==> src/rtl/lsu_io_pkg.sv <==
// Shared definitions for the LSU input peripheral: read-port word addresses
// and the read-data width.
package lsu_io_pkg;

  localparam int IO_DATA_W = 32;

  typedef enum logic [1:0] {
    IO_SW       = 2'd0,
    IO_BTN      = 2'd1,
    IO_BTN_FLAG = 2'd2,
    IO_RSVD     = 2'd3
  } io_addr_e;

endpackage

==> src/rtl/io_sync_chain.sv <==
// Generic multi-flop synchroniser. Each bit of din passes through STAGES
// flops before it appears on dout; all flops clear on async active-low reset.
module io_sync_chain #(
  parameter int WIDTH  = 1,
  parameter int STAGES = 2
) (
  input  logic             clk,
  input  logic             rst_n,
  input  logic [WIDTH-1:0] din,
  output logic [WIDTH-1:0] dout
);

  logic [WIDTH-1:0] stage_q [STAGES];

  // Shift the asynchronous input through the flop chain.
  always_ff @(posedge clk or negedge rst_n) begin
    if (!rst_n) begin
      for (int i = 0; i < STAGES; i++) stage_q[i] <= '0;
    end else begin
      stage_q[0] <= din;
      for (int i = 1; i < STAGES; i++) stage_q[i] <= stage_q[i-1];
    end
  end

  assign dout = stage_q[STAGES-1];

endmodule

==> src/rtl/lsu_input_sync_buffer.sv <==
// LSU input peripheral: synchronises switches and buttons, derives a button
// level (optionally debounced), keeps sticky rising-edge flags with
// read-to-clear, and serves a registered 32-bit read port.
// Optional feature macro: LSU_INPUT_DEBOUNCE_EN (per-button debounce counters).
module lsu_input_sync_buffer
  import lsu_io_pkg::*;
#(
  parameter int SW_WIDTH    = 32,
  parameter int BTN_WIDTH   = 4,
  parameter int SYNC_STAGES = 2,
  parameter int DB_CYCLES   = 16
) (
  input  logic                 i_clk,
  input  logic                 i_rst_n,
  input  logic [SW_WIDTH-1:0]  i_io_sw,
  input  logic [BTN_WIDTH-1:0] i_io_btn,
  input  logic                 i_rd_en,
  input  logic [1:0]           i_addr,
  output logic [31:0]          o_rdata,
  output logic                 o_rvalid,
  output logic                 o_btn_irq
);

  // Parameter range guard, evaluated at elaboration only.
  if (SW_WIDTH < 1 || SW_WIDTH > IO_DATA_W || BTN_WIDTH < 1 || BTN_WIDTH > IO_DATA_W ||
      SYNC_STAGES < 2 || DB_CYCLES < 1) begin : g_param_check
    $error("lsu_input_sync_buffer: parameter out of range");
  end

  logic [SW_WIDTH-1:0]  sw_s;
  logic [BTN_WIDTH-1:0] btn_s;
  logic [BTN_WIDTH-1:0] btn_lvl;
  logic [BTN_WIDTH-1:0] btn_prev;
  logic [BTN_WIDTH-1:0] btn_rise;
  logic [BTN_WIDTH-1:0] btn_flag;
  logic                 flag_clr;
  logic [IO_DATA_W-1:0] rd_word;
  logic [IO_DATA_W-1:0] rdata_p1;
  logic                 vld_p1;

  io_sync_chain #(.WIDTH(SW_WIDTH), .STAGES(SYNC_STAGES)) u_sw_sync (
    .clk   (i_clk),
    .rst_n (i_rst_n),
    .din   (i_io_sw),
    .dout  (sw_s)
  );

  io_sync_chain #(.WIDTH(BTN_WIDTH), .STAGES(SYNC_STAGES)) u_btn_sync (
    .clk   (i_clk),
    .rst_n (i_rst_n),
    .din   (i_io_btn),
    .dout  (btn_s)
  );

`ifdef LSU_INPUT_DEBOUNCE_EN
  localparam int CNT_W = $clog2(DB_CYCLES + 1);
  localparam logic [CNT_W-1:0] CNT_LAST = CNT_W'(DB_CYCLES - 1);

  logic [CNT_W-1:0] db_cnt [BTN_WIDTH];

  // Debounce: the level follows btn_s only after DB_CYCLES consecutive cycles of disagreement.
  always_ff @(posedge i_clk or negedge i_rst_n) begin
    if (!i_rst_n) begin
      btn_lvl <= '0;
      for (int i = 0; i < BTN_WIDTH; i++) db_cnt[i] <= '0;
    end else begin
      for (int i = 0; i < BTN_WIDTH; i++) begin
        if (btn_s[i] == btn_lvl[i]) begin
          db_cnt[i] <= '0;
        end else if (db_cnt[i] == CNT_LAST) begin
          btn_lvl[i] <= ~btn_lvl[i];
          db_cnt[i]  <= '0;
        end else begin
          db_cnt[i] <= db_cnt[i] + CNT_W'(1);
        end
      end
    end
  end
`else
  // No debounce: the level is the synchronised button delayed by one cycle.
  always_ff @(posedge i_clk or negedge i_rst_n) begin
    if (!i_rst_n) btn_lvl <= '0;
    else          btn_lvl <= btn_s;
  end
`endif

  assign btn_rise = btn_lvl & ~btn_prev;
  assign flag_clr = i_rd_en && (i_addr == IO_BTN_FLAG);

  // Edge capture: a rising edge on the same cycle as a clearing read keeps the flag set.
  always_ff @(posedge i_clk or negedge i_rst_n) begin
    if (!i_rst_n) begin
      btn_prev <= '0;
      btn_flag <= '0;
    end else begin
      btn_prev <= btn_lvl;
      btn_flag <= (flag_clr ? '0 : btn_flag) | btn_rise;
    end
  end

  assign o_btn_irq = |btn_flag;

  // Read word select; unused upper bits are zero.
  always_comb begin
    rd_word = '0;
    case (i_addr)
      IO_SW:       rd_word[SW_WIDTH-1:0]  = sw_s;
      IO_BTN:      rd_word[BTN_WIDTH-1:0] = btn_lvl;
      IO_BTN_FLAG: rd_word[BTN_WIDTH-1:0] = btn_flag;
      default:     rd_word = '0;
    endcase
  end

  // ---- stage p1: registered read data and its valid ----
  always_ff @(posedge i_clk or negedge i_rst_n) begin
    if (!i_rst_n) begin
      rdata_p1 <= '0;
      vld_p1   <= 1'b0;
    end else begin
      vld_p1 <= i_rd_en;
      if (i_rd_en) rdata_p1 <= rd_word;
    end
  end

  assign o_rdata  = rdata_p1;
  assign o_rvalid = vld_p1;

endmodule

==> config.mk <==
export PLATFORM = asap7
export DESIGN_NAME = lsu_input_sync_buffer
export DESIGN_NICKNAME = d
export VERILOG_FILES = /design/src/rtl/lsu_io_pkg.sv /design/src/rtl/io_sync_chain.sv /design/src/rtl/lsu_input_sync_buffer.sv
export SDC_FILE = /design/constraint.sdc
export NUM_CORES = 1
export LEC_CHECK = 0
export BUFFER_PORTS_ARGS = -buffer_cell BUFx2_ASAP7_75t_R
export CAP_MARGIN = 10
export CORE_ASPECT_RATIO = 0.5
export CORE_MARGIN = 0.5
export CORE_UTILIZATION = 50
export CORNER = TC
export DETAILED_ROUTE_END_ITERATION = 7
export HOLD_SLACK_MARGIN = 3.0
export PLACE_DENSITY = 0.75
export SLEW_MARGIN = 15
export SYNTH_ARGS = -nofsm -noshare
export SYNTH_HDL_FRONTEND = slang
export SYNTH_SLANG_ARGS = --single-unit
==> constraint.sdc <==
# times in ps, capacitances in fF
create_clock -name i_clk -period 200 [get_ports i_clk]
set_input_delay 10 -clock i_clk [delete_from_list [all_inputs] [get_ports i_clk]]
set_output_delay 10 -clock i_clk [all_outputs]
set_load 5 [all_outputs]
==> flow_metrics.tcl, run 1 <==
set metrics [dict create \
    core_sq_um 109 \
    gp_congestion 0.557 \
    synth_warnings 1 \
    seqCellArea_sq_um 44.4 \
    routed_wl_mm 1.16 \
    rsz0062_at_grt "yes" \
    cts_htree_levels 4 \
    drive_gt1_share_pct 47.8 \
    grt_pass1_vias 3506 \
    worst_ep_required_time_ps 190 \
    finalMaxSlewViolations 0 \
    dieArea_sq_um 136 \
    ant_nets 0 \
    fillers 418 \
    track_usage_pct 9.11 \
    setup_viol 2 \
    pin_count 75 \
    cts_root_buffer "BUFx4" \
    p_leak_uw 0.0626 \
    post_drt_wl_per_cell_um 1.51 \
    drt_iter0_markers 111 \
    post-synth-top-area-cell "DFFASRHQNx1" \
    cts_buffers 17 \
    yosys.area.top_type_share_pct 79.0 \
    syn_inst 266 \
    hold_path.class "in2reg" \
    drc 0 \
    synth_seq_cells 117 \
    slew_headroom_pct 54.9 \
    via_per_inst 5.33 \
    gr-total-overflow 0 \
    synthTopCellsByArea "DFFASRHQNx1, OAI22x1, INVx1" \
    hold_viol 0 \
    worst-path-max-fanout 2 \
    criticalPathCategory "reg2out" \
    synth_cell_type_count 15 \
    clockBufferDepth 2 \
    start_util_pct 51.7 \
    clkLatencyLatePin_ps 81 \
    cts_tree "built" \
    arrival_ps 213 \
    rows 27 \
    die_y_um 8.49 \
    avgSynthCellArea_sq_um 0.211 \
    max_freq_mhz 4490 \
    path_clk_slew_ps 14 \
    vias 4098 \
    finalCritPeriodShare_pct 111 \
    port_buffers 74 \
    numClockSinks 117 \
    fin_crit_ps 223 \
    die_x_um 16.0 \
    skew_ps 5.08 \
    path_buf_inv 2 \
    vdd_drop_max_v 0.00734 \
    nNetsFinal 743 \
    status "finished with violations" \
    area_growth_pct 61.6 \
    first_pass_iters 4 \
    dp_hpwl_um 517 \
    fin_ws_ps -22.7 \
    place_area_sq_um 68.1 \
    critPathLaunchType "register" \
    grt_pass1_wl_mm 1.53 \
    power_density_mw_per_mm2 17800 \
    dp_worst_setup_slack_ps 29.0 \
    multiInputGateArea_sq_um 6.72 \
    grt_start_max_net_pins 35 \
    final_cell_mix "BUFx2, DFFASRHQNx1, TIEHIx1" \
    end_kind "output pin" \
    max-cap-violations 0 \
    final_common_cell "BUFx2" \
    antenna_cells 0 \
    slowest_stage "DFFASRHQNx1" \
    path_cells "AND4x1 -> INVx1 -> BUFx3" \
    synth-seq-area-share_pct 79.0 \
    slowest_delay_ps 62 \
    netlist_area_sq_um 56.1 \
    final_area_sq_um 90.8 \
    crit_family "flip-flops" \
    failed_checks "negative setup slack" \
    tightest_slew_ps 144 \
]
==> flip-flops by register name, summed over array words and instances (netlist names) <==
register	flops
btn_prev	4
o_rvalid	1
btn_lvl	4
o_rdata	32
u_sw_sync.stage_q	32
u_sw_sync.dout	32
u_btn_sync.stage_q	4
btn_flag	4
u_btn_sync.dout	4
==> per-layer routing <==
metal  wire length [um]  vias to the layer above  track usage [%]
M7                    0                        -                0
M6                    0                        0                0
M5                   36                        0             4.26
M4                  109                       68             2.97
M3                  675                      256             19.2
M2                  341                     2215             18.5
M1                    -                     1559                -
==> path summary, 6_finish.rpt <==
check / slack, ps / endpoint / cells past startpoint / start
hold reg to reg: 41 / btn_lvl[3] / 1 / u_btn_sync.dout[3]
setup / recovery: -23 / o_btn_irq / 3 / btn_flag[0]
setup reg to reg: 16 / o_rdata[0] / 5 / btn_flag[0]
min in group asynchronous: 9 / o_rdata[29] / 6 / i_rst_n
max in group asynchronous: 124 / o_rdata[1] / 6 / i_rst_n
hold / removal: 3 / o_rvalid / 4 / i_rd_en
==> timing repair <==
| item | 4_1_cts | 5_1_grt |
|---|---|---|
| setup endpoints to repair | 4 | 29 |
| pin swaps | 1 | 1 |
| setup buffers | 7 | 25 |
| hold endpoints to repair | 162 | 28 |
| resized for setup | 1 | 9 |
| cloned | 0 | 0 |
| hold buffers | 111 | 84 |
==> stage by stage <==
step | total power, uW | hold slack [ps] | std cells | setup TNS (ps) | utilization (%)
5_1_grt | 1650 | 2.18 | 769 | -46.4 | 83.5
3_3_place_gp | 724 | 15.4 | 510 | 0 | 62.7
2_1_floorplan | 677 | -11.2 | 382 | 0 | -
6_report | 1620 | 2.55 | 769 | -23.9 | 83.5
4_1_cts | 1570 | -37.4 | 660 | -19.0 | 75.8
3_5_place_dp | 726 | 15.5 | 510 | 0 | 62.7
==> kinds of logic (layout without fill, tap and decap cells) <==
group                  count (synthesis)  after routing  share of synthesized area [%]
DFF                                  117            117                           79.0
AOI/OAI and AO/OA                     40             40                           9.97
buffers and inverters                 96            429                           8.96
and+or+nand+nor                       12             12                           2.00
other                                  1            117                         0.0779
==> power by group <==
group	leakage [uW]	internal, uW	switching, uW	total, uW
combinational	0.0344	107	115	222
sequential	0.0203	566	18.6	584
clock	0.00790	528	283	811
total	0.0626	1200	417	1620
==> synthesized netlist by cell type <==
| library cell | number |
|---|---|
| DFFASRHQNx1 | 117 |
| OR3x1 | 1 |
| AND3x1 | 1 |
| OAI22x1 | 32 |
| AND4x1 | 5 |
| INVx3 | 1 |
| AO221x1 | 4 |
| BUFx2 | 1 |
| NOR2x1 | 5 |
| AO21x1 | 4 |
| BUFx3 | 3 |
| BUFx12f | 2 |
| BUFx6f | 2 |
| INVx1 | 87 |
| TIEHIx1 | 1 |
==> worst reg2reg max path, stage by stage (launching register included) <==
cell	delay, ps
DFFASRHQNx1	64
BUFx3	27
INVx1	9
AND4x1	30
AO221x1	21
BUFx2	18
==> area by class of cell <==
cell class / count / share of cell area, %
inverter: 88 / 4.27
tap: 54 / 1.73
multi-input combinational: 52 / 7.41
sequential: 117 / 48.9
clock inverter: 5 / 0.402
clock buffer: 27 / 5.65
timing repair buffer: 309 / 26.0
tie: 117 / 5.64
Note: power is estimated with default switching activity, not from simulation.
==> run 2: changes to the inputs <==
--- a/config.mk
+++ b/config.mk
@@ -9,11 +9,11 @@
 export CAP_MARGIN = 10
 export CORE_ASPECT_RATIO = 0.5
 export CORE_MARGIN = 0.5
-export CORE_UTILIZATION = 50
+export CORE_UTILIZATION = 56
 export CORNER = TC
 export DETAILED_ROUTE_END_ITERATION = 7
 export HOLD_SLACK_MARGIN = 3.0
-export PLACE_DENSITY = 0.75
+export PLACE_DENSITY = 0.82
 export SLEW_MARGIN = 15
 export SYNTH_ARGS = -nofsm -noshare
 export SYNTH_HDL_FRONTEND = slang
==> run 2 against run 1 <==
Against the previous run:
- the flow still finishes with violations (negative setup slack)
- combinational power up 3%
- worst hold slack improved by 2.0 ps
- final cell count shrank 0.26%
- flip-flop and latch count did not move
- clock skew increased by 0.14 ps
- via count grew 10%
- count of clock-buffer cells in the layout is 5 lower
- sequential power hardly changed
- sequential share of layout area rose by 0.17 points
==> flow_metrics.tcl, run 2 (same netlist as run 1, synthesis figures left out) <==
set metrics [dict create \
    via_per_inst 5.89 \
    hold_path.class "in2reg" \
    drc 0 \
    criticalPathCategory "reg2out" \
    failed_checks "negative setup slack" \
    first_pass_iters 4 \
    r2r_cells 5 \
    dieArea_sq_um 122 \
    port_buffers 74 \
    cts_htree_levels 4 \
    critPathLaunchType "register" \
    rsz0062_at_grt "yes" \
    p_leak_uw 0.0627 \
    pin_count 75 \
    fin_ws_ps -23.2 \
    max_freq_mhz 4480 \
    cts_buffers 17 \
    drive_gt1_share_pct 47.8 \
    clkLatencyLatePin_ps 84 \
    die_y_um 8.08 \
    gr-total-overflow 0 \
    startpoint "btn_flag[0]" \
    worst_ep_required_time_ps 190 \
    place_area_sq_um 67.6 \
    path_buf_inv 2 \
    vdd_drop_max_v 0.00603 \
    antenna_cells 0 \
    path_cells "AND4x1 -> INVx1 -> BUFx3" \
    slew_headroom_pct 43.6 \
    power_density_mw_per_mm2 17600 \
    hold_viol 0 \
    track_usage_pct 10.7 \
    slowest_delay_ps 63 \
    status "finished with violations" \
    post_drt_wl_per_cell_um 1.85 \
    worst-path-max-fanout 2 \
    fin_util_pct 91.4 \
    final_cell_mix "BUFx2, DFFASRHQNx1, TIEHIx1" \
    skew_ps 5.22 \
    max-cap-violations 0 \
    setup_viol 3 \
    core_sq_um 98.9 \
    ant_nets 0 \
    seqCellArea_sq_um 44.4 \
    multiInputGateArea_sq_um 6.72 \
    final_common_cell "BUFx2" \
    crit_end "o_btn_irq" \
    grt_start_max_net_pins 118 \
    dp_hpwl_um 479 \
    drt_iter0_markers 137 \
    reg2reg_slack_ps 8 \
    rr_startpoint "btn_flag[1]" \
    clockBufferDepth 2 \
    slowest_stage "DFFASRHQNx1" \
    arrival_ps 213 \
    numClockSinks 117 \
    grt_pass1_wl_mm 1.61 \
    rows 26 \
    setup_tns_ps -24.5 \
    crit_family "flip-flops" \
    final_area_sq_um 90.4 \
    finalCritPeriodShare_pct 112 \
    area_growth_pct 61.1 \
    cts_root_buffer "BUFx4" \
    end_kind "output pin" \
    vias 4515 \
    cts_tree "built" \
    gp_congestion 0.550 \
    r2r-end "o_rdata[1]" \
    start_util_pct 56.7 \
    nNetsFinal 743 \
    die_x_um 15.2 \
    fin_crit_ps 223 \
    path_clk_slew_ps 14 \
    cp.depth 3 \
    routed_wl_mm 1.42 \
    tightest_slew_ps 180 \
    grt_pass1_vias 3652 \
    dp_worst_setup_slack_ps 32.3 \
    fillers 288 \
    finalMaxSlewViolations 0 \
]
run 2: tightest hold or removal path: stages:
cell    delay [ps]
BUFx2           15
BUFx2           17
BUFx2           21
BUFx10          30
run 2: area by class of cell:
| cell class | instances | share of cell area, % |
|---|---|---|
| multi-input cells | 52 | 7.43 |
| well taps | 52 | 1.68 |
| clock buffers | 22 | 4.79 |
| inverters | 88 | 4.29 |
| clock inverters | 10 | 0.903 |
| flip-flops and latches | 117 | 49.0 |
| tie cells | 117 | 5.66 |
| repair buffers | 309 | 26.2 |
run 2: stage by stage:
step / power, uW / std cells / hold WS (ps)
CTS: 1530 / 669 / -38.6
global placement: 721 / 504 / 15.4
detailed placement: 723 / 504 / 15.5
finish: 1590 / 767 / 4.58
global route: 1620 / 767 / 2.89
floorplan: 677 / 382 / -11.2
run 2: repair_timing:
item,in CTS,in global routing
endpoints found under the hold margin,190,27
gates resized for setup,2,17
hold buffers,114,81
setup buffers,19,18
pin swaps,1,1
endpoints found under the setup margin,17,29
run 2: per-layer routing:
metal | track usage (%) | routed length (um) | up-vias
M7 | 0 | 0 | -
M6 | 1.18 | 0 | 0
M5 | 4.99 | 55 | 0
M4 | 2.38 | 175 | 80
M3 | 23.7 | 790 | 432
M2 | 20.8 | 397 | 2444
M1 | - | - | 1559
run 2: worst min-delay path by stage:
stage	depth (start not counted)	startpoint	slack, ps	end
after floorplan	0	i_rst_n	-11	btn_flag[0]
after global routing	4	i_rd_en	3	o_rvalid
after global placement	1	i_io_btn[3]	15	u_btn_sync.stage_q[7]
after detailed placement	1	i_io_btn[3]	15	u_btn_sync.stage_q[7]
final	4	i_rd_en	5	o_rvalid
after CTS	3	i_io_sw[10]	-39	u_sw_sync.stage_q[42]
run 2: where the power goes:
group | switching, uW | total, uW | internal, uW
combinational | 121 | 229 | 109
clock | 311 | 777 | 466
sequential | 20.1 | 586 | 566
